$ cat src/rtl/cramer_divide.sv
// Signed Cramer's-rule divider: x=Dx/D, y=Dy/D, z=Dz/D on one shared iterative restoring divider.
// Latency 3W+4 edges from accept to out_valid (1 when D==0); in_ready only in IDLE, results held in DONE until out_ready.
// Optional round-half-away-from-zero in FIX under macro CRAMER_DIV_ROUND_EN (default: truncate toward zero).
module cramer_divide #(
    parameter int W = 24
) (
    input  logic                clk,
    input  logic                rst_n,
    input  logic                in_valid,
    output logic                in_ready,
    input  logic signed [W-1:0] det,
    input  logic signed [W-1:0] det_x,
    input  logic signed [W-1:0] det_y,
    input  logic signed [W-1:0] det_z,
    output logic                out_valid,
    input  logic                out_ready,
    output logic signed [W-1:0] val_x,
    output logic signed [W-1:0] val_y,
    output logic signed [W-1:0] val_z,
    output logic                singular,
    output logic                ovf,
    output logic                busy
);

    localparam int CW = $clog2(W);
    localparam logic [CW-1:0] CNT_LAST    = CW'(W - 1);
    localparam logic [W:0]    MAG_NEG_LIM = {2'b01, {(W-1){1'b0}}};
    localparam logic [W:0]    MAG_POS_LIM = {2'b00, {(W-1){1'b1}}};
    localparam logic [W-1:0]  SAT_NEG     = {1'b1, {(W-1){1'b0}}};
    localparam logic [W-1:0]  SAT_POS     = {1'b0, {(W-1){1'b1}}};

    typedef enum logic [2:0] {
        S_IDLE,
        S_SETUP,
        S_DIV,
        S_FIX,
        S_DONE
    } state_t;

    state_t         state_q;
    logic [W-1:0]   det_q, dx_q, dy_q, dz_q;
    logic [W-1:0]   dmag_q;
    logic           dneg_q;
    logic [W-1:0]   num_q;
    logic           nneg_q;
    logic [W:0]     rem_q;
    logic [W-1:0]   quo_q;
    logic [CW-1:0]  cnt_q;
    logic [1:0]     idx_q;
    logic [W-1:0]   val_x_q, val_y_q, val_z_q;
    logic           singular_q, ovf_q, in_ready_q, out_valid_q, busy_q;

    function automatic logic [W-1:0] mag_of(input logic [W-1:0] v);
        mag_of = v[W-1] ? (~v + {{(W-1){1'b0}}, 1'b1}) : v;
    endfunction

    // Restoring step: shift in the next numerator bit, subtract when it fits.
    logic [W:0]   rem_shift_d;
    logic         rem_ge_d;
    logic [W:0]   rem_sub_d;
    assign rem_shift_d = (rem_q << 1) | {{W{1'b0}}, num_q[W-1]};
    assign rem_ge_d    = rem_shift_d >= {1'b0, dmag_q};
    assign rem_sub_d   = rem_shift_d - {1'b0, dmag_q};

    logic [W:0]   fix_mag_d;
`ifdef CRAMER_DIV_ROUND_EN
    logic         round_up_d;
    assign round_up_d = {rem_q, 1'b0} >= {2'b00, dmag_q};
    assign fix_mag_d  = {1'b0, quo_q} + {{W{1'b0}}, round_up_d};
`else
    assign fix_mag_d  = {1'b0, quo_q};
`endif

    // Magnitude is W+1 bits so a rounded 2^(W-1) (or 2^(W-1) from |-2^(W-1)|/1) is caught before the sign.
    logic         fix_neg_d;
    logic         fix_sat_d;
    logic [W-1:0] fix_val_d;
    assign fix_neg_d = nneg_q ^ dneg_q;
    assign fix_sat_d = fix_neg_d ? (fix_mag_d > MAG_NEG_LIM) : (fix_mag_d > MAG_POS_LIM);
    assign fix_val_d = fix_sat_d ? (fix_neg_d ? SAT_NEG : SAT_POS)
                                 : (fix_neg_d ? (~fix_mag_d[W-1:0] + {{(W-1){1'b0}}, 1'b1})
                                              : fix_mag_d[W-1:0]);

    always_ff @(posedge clk) begin
        if (!rst_n) begin
            state_q     <= S_IDLE;
            det_q       <= '0;
            dx_q        <= '0;
            dy_q        <= '0;
            dz_q        <= '0;
            dmag_q      <= '0;
            dneg_q      <= 1'b0;
            num_q       <= '0;
            nneg_q      <= 1'b0;
            rem_q       <= '0;
            quo_q       <= '0;
            cnt_q       <= '0;
            idx_q       <= '0;
            val_x_q     <= '0;
            val_y_q     <= '0;
            val_z_q     <= '0;
            singular_q  <= 1'b0;
            ovf_q       <= 1'b0;
            in_ready_q  <= 1'b1;
            out_valid_q <= 1'b0;
            busy_q      <= 1'b0;
        end else begin
            case (state_q)
                S_IDLE: begin
                    if (in_valid) begin
                        det_q      <= det;
                        dx_q       <= det_x;
                        dy_q       <= det_y;
                        dz_q       <= det_z;
                        singular_q <= 1'b0;
                        ovf_q      <= 1'b0;
                        in_ready_q <= 1'b0;
                        busy_q     <= 1'b1;
                        state_q    <= S_SETUP;
                    end
                end
                S_SETUP: begin
                    if (det_q == '0) begin
                        val_x_q     <= '0;
                        val_y_q     <= '0;
                        val_z_q     <= '0;
                        singular_q  <= 1'b1;
                        busy_q      <= 1'b0;
                        out_valid_q <= 1'b1;
                        state_q     <= S_DONE;
                    end else begin
                        dmag_q  <= mag_of(det_q);
                        dneg_q  <= det_q[W-1];
                        num_q   <= mag_of(dx_q);
                        nneg_q  <= dx_q[W-1];
                        rem_q   <= '0;
                        quo_q   <= '0;
                        cnt_q   <= '0;
                        idx_q   <= '0;
                        state_q <= S_DIV;
                    end
                end
                S_DIV: begin
                    rem_q <= rem_ge_d ? rem_sub_d : rem_shift_d;
                    quo_q <= {quo_q[W-2:0], rem_ge_d};
                    num_q <= num_q << 1;
                    cnt_q <= cnt_q + 1'b1;
                    if (cnt_q == CNT_LAST) begin
                        state_q <= S_FIX;
                    end
                end
                S_FIX: begin
                    case (idx_q)
                        2'd0:    val_x_q <= fix_val_d;
                        2'd1:    val_y_q <= fix_val_d;
                        default: val_z_q <= fix_val_d;
                    endcase
                    if (fix_sat_d) begin
                        ovf_q <= 1'b1;
                    end
                    if (idx_q != 2'd2) begin
                        num_q   <= mag_of((idx_q == 2'd0) ? dy_q : dz_q);
                        nneg_q  <= (idx_q == 2'd0) ? dy_q[W-1] : dz_q[W-1];
                        rem_q   <= '0;
                        quo_q   <= '0;
                        cnt_q   <= '0;
                        idx_q   <= idx_q + 2'd1;
                        state_q <= S_DIV;
                    end else begin
                        busy_q      <= 1'b0;
                        out_valid_q <= 1'b1;
                        state_q     <= S_DONE;
                    end
                end
                S_DONE: begin
                    if (out_ready) begin
                        out_valid_q <= 1'b0;
                        in_ready_q  <= 1'b1;
                        state_q     <= S_IDLE;
                    end
                end
                default: begin
                    state_q <= S_IDLE;
                end
            endcase
        end
    end

    assign in_ready  = in_ready_q;
    assign out_valid = out_valid_q;
    assign busy      = busy_q;
    assign val_x     = val_x_q;
    assign val_y     = val_y_q;
    assign val_z     = val_z_q;
    assign singular  = singular_q;
    assign ovf       = ovf_q;

endmodule
$ cat config.mk
export PLATFORM = asap7
export DESIGN_NAME = cramer_divide
export DESIGN_NICKNAME = d
export VERILOG_FILES = /design/src/rtl/cramer_divide.sv
export SDC_FILE = /design/constraint.sdc
export NUM_CORES = 1
export LEC_CHECK = 0
export BUFFER_PORTS_ARGS = -buffer_cell BUFx4_ASAP7_75t_R
export CORE_MARGIN = 2
export CORE_UTILIZATION = 40
export CORNER = TC
export CTS_BUF_LIST = BUFx8_ASAP7_75t_R BUFx16f_ASAP7_75t_R
export CTS_CLUSTER_SIZE = 40
export DETAILED_ROUTE_END_ITERATION = 8
export PLACE_DENSITY = 0.62
export SLEW_MARGIN = 25
export SYNTH_ARGS = -nofsm -noshare
export SYNTH_HDL_FRONTEND = slang
export SYNTH_SLANG_ARGS = --single-unit
$ cat constraint.sdc
# times in ps, capacitances in fF
create_clock -name clk -period 846 [get_ports clk]
set_input_delay 211.5 -clock clk [delete_from_list [all_inputs] [get_ports clk]]
set_output_delay 211.5 -clock clk [all_outputs]
set_load 5 [all_outputs]
==> results of run 1 <==
-- cell usage in the layout, fill, tap and decap left out, drive strengths merged --
master,n
AND2,115
AND3,80
AND4,18
AND5,14
AO21,147
AO211,2
AO22,8
AO221,14
AO222,1
AO31,1
AO32,31
AOI21,10
AOI211,9
AOI22,2
BUF,214
CKINVDC,1
DFFHQN,281
FA,1
INV,152
MAJ,10
NAND2,184
NAND3,2
NOR2,33
NOR3,3
OA21,103
OA211,196
OA22,6
OA222,4
OA31,7
OAI21,11
OAI22,25
OR2,17
OR3,22
OR4,2
XNOR2,89
XOR2,50
-- worst paths after layout --
check,to,slack [ps],start
setup / recovery,rem_q[23],293,state_q[0]
hold / removal,num_q[3],59,num_q[3]
setup reg to reg,rem_q[23],293,state_q[0]
hold reg to reg,num_q[3],59,num_q[3]
-- metrics by stage --
step                      hold slack, ps  setup slack, ps  cells  utilization, %  instance area (um^2)
after floorplan                     55.9              451   1777               -                   232
after global placement              57.6              309   2007            43.2                   246
after detailed placement            57.9              302   2007            43.2                   246
after CTS                           58.6              304   2038            44.5                   254
after global routing                59.2              273   2041            44.6                   255
final                               58.7              293   2041            44.6                   255
-- logic make-up after synthesis --
group,Yosys count,share of synthesized area [%]
buf+inv,279,7.21
flops,281,35.2
xor+xnor,139,9.67
compound gates,577,27.9
simple gates,490,19.3
fa+ha+maj,11,0.652
-- layout make-up --
cell class / count / area [um^2]
Timing Repair Buffer: 189 / 20.0
Fill cell: 2770 / 316
Clock buffer: 25 / 6.85
Tap cell: 176 / 5.13
Inverter: 147 / 6.43
Clock inverter: 6 / 0.642
Sequential cell: 281 / 81.9
Multi-Input combinational cell: 1217 / 134
-- sequential cells by signal, indices dropped and copies added, names as in the netlist --
name       flops
busy           1
cnt_q          5
det_q         24
dmag_q        24
dneg_q         1
dx_q          24
dy_q          24
dz_q          24
idx_q          2
in_ready       1
nneg_q         1
num_q         24
out_valid      1
ovf            1
quo_q         24
rem_q         24
singular       1
state_q        3
val_x         24
val_y         24
val_z         24
-- worst register-to-register path, stage delays in order (launching register included) --
cell and delay [ps]:
DFFHQNx1 110, INVx1 46, NAND2x1 81, AO21x1 52, AND3x1 112, BUFx3 77, AND2x4 34, AO32x1 25
-- cells in the mapped netlist (5+ instances only) --
master and instances:
AND3x1 79, AND5x1 10, AOI211x1 9, DFFHQNx1 281, BUFx2 110, AND2x2 113, MAJx2 10, NOR2x1 33
AO21x1 146, XNOR2x1 13, XOR2x2 50, BUFx3 14, INVx1 147, AO32x1 31, AO221x1 14, BUFx6f 5
AND4x1 17, OAI22x1 25, OAI21x1 11, XNOR2x2 76, OA21x2 103, AOI21x1 10, OR3x1 22, OA31x2 7
OR2x2 17, OA211x2 196, NAND2x1 182, OA22x2 6, AO22x1 8
-- layer usage --
layer  vias to the layer above  wire [um]  GRT usage, %
M4                         165        444          2.07
M7                           -          0             0
M1                        6326          -             -
M5                           2        186          1.72
M2                        9043       2220          18.5
M6                           0          0             0
M3                         856       2480          15.1
-- power breakdown --
| part | internal, mW | switching (mW) |
|---|---|---|
| Sequential | 0.445 | 0.0388 |
| Clock | 0.172 | 0.145 |
| Combinational | 0.199 | 0.164 |
==> results.md, run 1 <==
* Core ar. at 571 um^2
* Nets@finish at 1955
* Levels on crit path at 7
* Critical Path RT at 917 ps
* RSZ-0062 raised after global routing: false
* DIE WIDTH at 28.1 um
* Starting Density at 40.7%
* Worst Hold Class: reg -> reg
* Max Cap Viol at 0
* CTS tree: built
* Clk sink count at 281
* Post-DRT Antenna Nets at 0
* Prevailing post-synth register cell: DFFHQNx1
* Remaining global-route overflow at 0
* 1st-iter DRT viols at 483
* Cell-by-cell trace of the critical path: INVx1 -> NAND2x1 -> AO21x1 -> AND3x1 -> BUFx3 -> AND2x4 -> AO32x1
* Detailed placement HPWL at 3780 um
* Largest net degree at the start of global routing at 198
* Crit start category: flip-flop
* H-Tree Depth at 1
* CTS Buf Count at 18
* Clock Pin Slew Worst Setup and Hold Paths at 16 ps
* Area delta synth->final at 9.62%
* Vias in the first global route at 14500
* Slowest cell on crit path: AND3x1
* I/O pin count at 177
* Worst R2R Path Depth at 7
* WL final at 5320 um
* Worst VDD drop at 1.54 mV
* Total Die Area at 790 um^2
* Part of the cycle the worst path needs at 65.4%
* Pleak at 252 nW
* Slowest stage delay, CP at 111 ps
* Residual DRC at 0
* Final number of setup-violating endpoints at 0
* Slew Viols, Final at 0
* CTS Buffer Depth at 3
* Vias per Instance at 8.03
* Fin. Hold Viols at 0
* Flops & latches, synth at 281
* Synth top area share at 35.2%
* Post-synthesis async set-or-reset flop share at 0%
* Postcts setup bufs at 0
* Critical path buffer and inverter count at 2
* Setup_tns at 0 ps
* Syn_area_per_cell at 0.131 um^2
* Rows at 88
* Clock Latency Late Sink at 91 ps
* Synthesized Nets at 1878
* Worst rel slew slack at 26.5%
* IO buf count at 176
* Status: finished clean
* Synth cell types at 45
* Mapped Cells at 1777
* Ant diodes at 0
* F_max at 1.81 GHz
* Clock skew at 9.71 ps
* Final min period at 553 ps
* Crit-path max FO at 25
* PwrDens at 4570 nW/um^2
* Critical Path Sink Type: flip-flop
* Detailed-route via count at 16400
* Yosys top cell by area: DFFHQNx1
* First-pass GRT wire length at 8020 um
* Global placement routability congestion at 0.569
* Wire per inst at 2.61 um
* Worst-Margin Slew at 235 ps
* Top cells by area, synth: DFFHQNx1 (35%), OA211x2 (9.8%), NAND2x1 (6.8%)
* Sequential fraction of the synthesis area at 35.2%
* Worst hold path depth at 1
* Syn. warnings at 1
* Arrival @ worst endpoint at 624 ps
* Share of cells above drive strength 1 at 43.8%
* Root Buffer: BUFx8
* TritonRoute pass-1 iters at 6
* Die H at 28.1 um
* Mapped cell area at 232 um^2
* Hold_buf cts at 0
* Tot Pwr at 1.16 mW
* All-Layer GR Usage at 7.70%
* Post-cts resize count at 0
* Critical setup path kind: reg -> reg
* Crit path max-delay family: simple AND/OR/NAND/NOR gates
No activity file was read; power rests on OpenSTA's default activity.
==> run 2, diff against run 1 <==
--- a/config.mk
+++ b/config.mk
@@ -12,7 +12,7 @@
 export CTS_BUF_LIST = BUFx8_ASAP7_75t_R BUFx16f_ASAP7_75t_R
 export CTS_CLUSTER_SIZE = 40
 export DETAILED_ROUTE_END_ITERATION = 8
-export PLACE_DENSITY = 0.62
+export PLACE_DENSITY = 0.64
 export SLEW_MARGIN = 25
 export SYNTH_ARGS = -nofsm -noshare
 export SYNTH_HDL_FRONTEND = slang
==> constraint.sdc (replaced) <==
# times in ps, capacitances in fF
create_clock -name clk -period 460 [get_ports clk]
set_input_delay 115 -clock clk [delete_from_list [all_inputs] [get_ports clk]]
set_output_delay 115 -clock clk [all_outputs]
set_load 5 [all_outputs]
==> results.md, run 2 (synthesized netlist as in run 1, its figures left out) <==
* DIE WIDTH at 28.1 um (unchanged)
* Final Non-Filler Cells at 2082 (+2.0%)
* Share of cells above drive strength 1 at 45.0% (+1.3 points)
* Area after DPL at 251 um^2 (+1.7%)
* Global placement routability congestion at 0.559 (-1.7%)
* Post-DRT Antenna Nets at 0 (unchanged)
* Critical Path Sink Type: flip-flop
* Post-route cell area at 258 um^2 (+1.2%)
* Nets@finish at 1995 (+2.0%)
* PwrDens at 8270 nW/um^2 (+81%)
* Reg-to-Reg End: num_q[20]
* Detailed-route via count at 16600 (+1.1%)
* Fillers at 2844 (+2.7%)
* Clk sink count at 281 (unchanged)
* All-Layer GR Usage at 7.71% (+0.0082 points)
* Worst-Margin Slew at 197 ps (-38.6 ps)
* Seq. cell area at 81.9 um^2 (unchanged)
* Final worst slack at 25.6 ps (-267 ps)
* Commonest non-fill, non-tap cell in the layout: DFFHQNx1
* Setup_tns at 0 ps (unchanged)
* CTS Buffer Depth at 3 (unchanged)
* Status: finished clean
* Core ar. at 571 um^2 (unchanged)
* Final number of setup-violating endpoints at 0 (unchanged)
* Worst VDD drop at 3.09 mV (+100%)
* TritonRoute pass-1 iters at 4 (-2)
* Slew Viols, Final at 0 (unchanged)
* Remaining global-route overflow at 0 (unchanged)
* RSZ-0062 raised after global routing: false
* Crit-path max FO at 17 (-32%)
* Postcts setup bufs at 0 (unchanged)
* Worst rel slew slack at 38.6% (+12 points)
* WL final at 5310 um (-0.23%)
* Worst reg2reg startpoint: idx_q[0]
* Die H at 28.1 um (unchanged)
* I/O pin count at 177 (unchanged)
* F_max at 2.30 GHz (+27%)
* Vias in the first global route at 14700 (+1.7%)
* Most frequent cells in the layout: DFFHQNx1 (281), OA211x2 (196), NAND2x1 (183), BUFx4 (175), INVx1 (147)
* DP Cell Count at 2049 (+2.1%)
* 1st-iter DRT viols at 502 (+3.9%)
* CTS tree: built
* Detailed placement HPWL at 3880 um (+2.8%)
* Part of the cycle the worst path needs at 94.4% (+29 points)
* Worst Hold Class: reg -> reg
* Rows at 88 (unchanged)
* Residual DRC at 0 (unchanged)
* Min Hold Slack at 60.0 ps (+1.26 ps)
* IO buf count at 176 (unchanged)
* Critical Path Sink: num_q[20]
* Area delta synth->final at 10.9%
* Clock Pin Slew Worst Setup and Hold Paths at 17 ps (about the same)
* Largest net degree at the start of global routing at 113 (-43%)
* Reg2reg setup slack at 26 ps (-267 ps)
* Arrival @ worst endpoint at 516 ps (-107 ps)
* Hold_buf cts at 0 (unchanged)
* CTS Buf Count at 18 (unchanged)
* Clock Latency Late Sink at 89 ps (-2 ps)
* Total Die Area at 790 um^2 (unchanged)
* Clock skew at 8.95 ps (-0.755 ps)
* Wire per inst at 2.55 um (-2.2%)
* Place WS at 14.9 ps (-287 ps)
* Vias per Instance at 7.96 (-0.91%)
* First-pass GRT wire length at 8090 um (+0.92%)
* Final min period at 434 ps (-119 ps)
* H-Tree Depth at 1 (unchanged)
* Pleak at 259 nW (+2.5%)
* Crit start category: flip-flop
* Max Cap Viol at 0 (unchanged)
* Ant diodes at 0 (unchanged)
* Multi-input combinational cell area at 134 um^2 (about the same)
* Critical setup path kind: reg -> reg
* Critical Path RT at 542 ps (-375 ps)
* Fin. Hold Viols at 0 (unchanged)
* CP Launch Point: idx_q[0]
* Worst R2R Path Depth at 9 (+2)
* Root Buffer: BUFx8
* Starting Density at 40.7% (unchanged)
* Post-cts resize count at 0 (unchanged)
==> run 2: cell type report <==
type | instances | share of cell area (%)
Clock buffer | 21 | 2.39
Clock inverter | 11 | 0.402
Inverter | 147 | 2.49
Multi-Input combinational cell | 1218 | 51.9
Sequential cell | 281 | 31.8
Tap cell | 176 | 1.99
Timing Repair Buffer | 228 | 9.01
==> run 2: worst max-delay path, stage by stage (launching register included) <==
cell      delay (ps)
DFFHQNx1          81
NAND2x2           51
AO21x1            40
AND5x1            55
AND3x1            44
AND3x1            38
AO21x1            24
XOR2x2            28
AO222x2           39
OA21x2            24
==> run 2: layer usage <==
metal	up-vias	wire (um)	share of wire, %	global-route usage, %
M1	6409	-	-	-
M6	0	0	0	0
M7	-	0	0	0
M4	143	448	8.4	2.17
M2	9204	2170	41	18.4
M5	2	159	3.0	1.46
M3	811	2530	48	15.3
==> run 2: worst min-delay path by stage <==
| stage | start | end | slack (ps) | cells past startpoint |
|---|---|---|---|---|
| final | num_q[4] | num_q[4] | 60 | 1 |
| after global routing | det_z[18] | dz_q[18] | 59 | 2 |
| after CTS | num_q[4] | num_q[4] | 60 | 1 |
| after detailed placement | num_q[4] | num_q[4] | 58 | 1 |
| after global placement | num_q[2] | num_q[2] | 58 | 1 |
| after floorplan | num_q[2] | num_q[2] | 56 | 1 |
==> run 2: per-stage QoR <==
step	util, %	total power, mW
floorplan	-	1.50
global placement	43.9	1.58
detailed placement	43.9	1.58
CTS	45.1	2.14
global route	45.2	2.19
finish	45.2	2.13
==> run 2: power breakdown <==
part           internal, mW  switching (mW)  leakage, nW
combinational         0.372           0.316          186
sequential            0.819          0.0591         62.5
clock                 0.293           0.274         10.6
==> run 3, diff against run 2 <==
--- a/config.mk
+++ b/config.mk
@@ -12,7 +12,8 @@
 export CTS_BUF_LIST = BUFx8_ASAP7_75t_R BUFx16f_ASAP7_75t_R
 export CTS_CLUSTER_SIZE = 40
 export DETAILED_ROUTE_END_ITERATION = 8
-export PLACE_DENSITY = 0.64
+export GPL_TIMING_DRIVEN = 0
+export PLACE_DENSITY = 0.62
 export SLEW_MARGIN = 25
 export SYNTH_ARGS = -nofsm -noshare
 export SYNTH_HDL_FRONTEND = slang
==> constraint.sdc (replaced) <==
# times in ps, capacitances in fF
create_clock -name clk -period 505 [get_ports clk]
set_input_delay 126.25 -clock clk [delete_from_list [all_inputs] [get_ports clk]]
set_output_delay 126.25 -clock clk [all_outputs]
set_load 5 [all_outputs]
==> results.md, run 3 (synthesized netlist as in run 1, its figures left out) <==
* RSZ-0062 raised after global routing: false
* Core ar. at 571 um^2 (unchanged)
* WL M2 at 2380 um (+9.3%)
* Worst-Margin Slew at 86.0 ps (-111 ps)
* Arrival @ worst endpoint at 523 ps (+6 ps)
* Postcts setup bufs at 0 (unchanged)
* CP Launch Point: det_q[0]
* Max Cap Viol at 0 (unchanged)
* Max layer used: M6
* Detailed placement HPWL at 4640 um (+20%)
* Root Buffer: BUFx8
* CTS tree: built
* Critical setup path kind: reg -> reg
* DIE WIDTH at 28.1 um (unchanged)
* Fin. Hold Viols at 0 (unchanged)
* Final min period at 450 ps (+15.2 ps)
* Die H at 28.1 um (unchanged)
* Critical Path Sink Type: flip-flop
* TritonRoute pass-1 iters at 5 (+1)
* Clock skew at 8.99 ps (+0.0345 ps)
* Ant diodes at 0 (unchanged)
* Pleak at 264 nW (+2.0%)
* Clock Latency Late Sink at 91 ps (+2 ps)
* Clk sink count at 281 (unchanged)
* IO buf count at 175 (-0.57%)
* Fillers at 2885 (+1.4%)
* Post-DRT Antenna Nets at 0 (unchanged)
* Global placement routability congestion at 0.591 (+5.7%)
* Seq. cell area at 81.9 um^2 (unchanged)
* Vias per Instance at 7.99 (+0.44%)
* Area delta synth->final at 13.1%
* Total Die Area at 790 um^2 (unchanged)
* Clock Pin Slew Worst Setup and Hold Paths at 21 ps (+4 ps)
* F_max at 2.22 GHz (-3.4%)
* Tot Pwr at 2.00 mW (-6.3%)
* Min-delay src: num_q[4]
* Commonest non-fill, non-tap cell in the layout: DFFHQNx1
* Worst reg2reg startpoint: det_q[0]
* Detailed-route via count at 17300 (+4.1%)
* Final worst slack at 55.4 ps (+29.8 ps)
* Part of the cycle the worst path needs at 89.0% (-5.4 points)
* I/O pin count at 177 (unchanged)
* Rows at 88 (unchanged)
* Starting Density at 40.7% (unchanged)
* Wire length on M4 at 530 um (+18%)
* Most frequent cells in the layout: DFFHQNx1 (281), OA211x2 (196), NAND2x1 (182), BUFx4 (175), INVx1 (149)
* Status: finished clean
* Nets@finish at 2073 (+3.9%)
* Worst Hold Class: reg -> reg
* Share of cells above drive strength 1 at 47.0% (+2.0 points)
* Routed M3 length at 2830 um (+12%)
* Crit-path max FO at 10 (-7)
* Residual DRC at 0 (unchanged)
* CTS Buffer Depth at 3 (unchanged)
* Vias in the first global route at 15500 (+5.7%)
* Final number of setup-violating endpoints at 0 (unchanged)
* PwrDens at 7600 nW/um^2 (-8.2%)
* Place WS at 68.1 ps (+53.2 ps)
* Hold_buf cts at 0 (unchanged)
* Setup_tns at 0 ps (unchanged)
* Worst VDD drop at 2.86 mV (-7.4%)
* Largest net degree at the start of global routing at 24 (-79%)
* All-Layer GR Usage at 8.67% (+0.97 points)
* 1st-iter DRT viols at 349 (-30%)
* CTS Buf Count at 18 (unchanged)
* Multi-input combinational cell area at 134 um^2 (about the same)
* Critical Path RT at 578 ps (+36 ps)
* H-Tree Depth at 1 (unchanged)
* Remaining global-route overflow at 0 (unchanged)
* Slew Viols, Final at 0 (unchanged)
* WL final at 5940 um (+12%)
* Wire per inst at 2.75 um (+7.9%)
* Post-cts resize count at 0 (unchanged)
* Crit start category: flip-flop
* First-pass GRT wire length at 8880 um (+9.7%)
* Worst rel slew slack at 73.1% (+35 points)
[run 3: cell types whose count changed in the layout (fill, tap and decap cells not counted), moves of 3 or more]
cell	change
INVx2	-6
BUFx4f	+3
BUFx6f	-3
BUFx2	+110
BUFx3	-28
[run 3: area by class of cell]
type / count / area share (%)
tap: 176 / 1.95
multi-input combinational: 1217 / 50.9
clock inverter: 5 / 0.144
sequential: 281 / 31.2
buffer: 132 / 3.93
timing repair buffer: 175 / 6.79
clock buffer: 25 / 2.72
inverter: 147 / 2.44
[run 3: critical path, cell delays in order (launching register included)]
cell,delay (ps)
DFFHQNx1,77
AND5x2,49
AND5x2,50
AND5x2,54
AO21x1,27
BUFx6f,23
AND2x4,29
NAND2x2,15
BUFx6f,24
BUFx4f,30
OAI22x1,17
AND2x2,24
[run 3: metal layers]
layer / up-vias / global-route usage (%)
M6: 0 / 0
M7: - / 0
M2: 9566 / 20.2
M4: 176 / 2.54
M1: 6562 / -
M3: 944 / 17.5
M5: 2 / 1.83
[run 3: worst paths after layout]
check | slack (ps) | endpoint | cells after the start
worst max-delay path | 55 | quo_q[16] | 11
worst min-delay path | 59 | num_q[4] | 1
worst max register to register | 55 | quo_q[16] | 11
worst min register to register | 59 | num_q[4] | 1
[run 3: report_power, final]
| part | internal [mW] | switching [mW] | leakage [nW] |
|---|---|---|---|
| Sequential | 0.746 | 0.0545 | 62.5 |
| Clock | 0.301 | 0.246 | 11.6 |
| Combinational | 0.349 | 0.302 | 190 |
| Total | 1.40 | 0.602 | 264 |
[run 3: through the flow]
| stage | cells | util (%) | hold slack, ps | area [um^2] |
|---|---|---|---|---|
| 2_1_floorplan | 1777 | - | 55.9 | 232 |
| 3_3_place_gp | 2128 | 44.7 | 57.9 | 255 |
| 3_5_place_dp | 2128 | 44.7 | 57.8 | 255 |
| 4_1_cts | 2158 | 46.1 | 58.7 | 263 |
| 5_1_grt | 2158 | 46.1 | 61.1 | 263 |
| 6_report | 2158 | 46.1 | 59.1 | 263 |
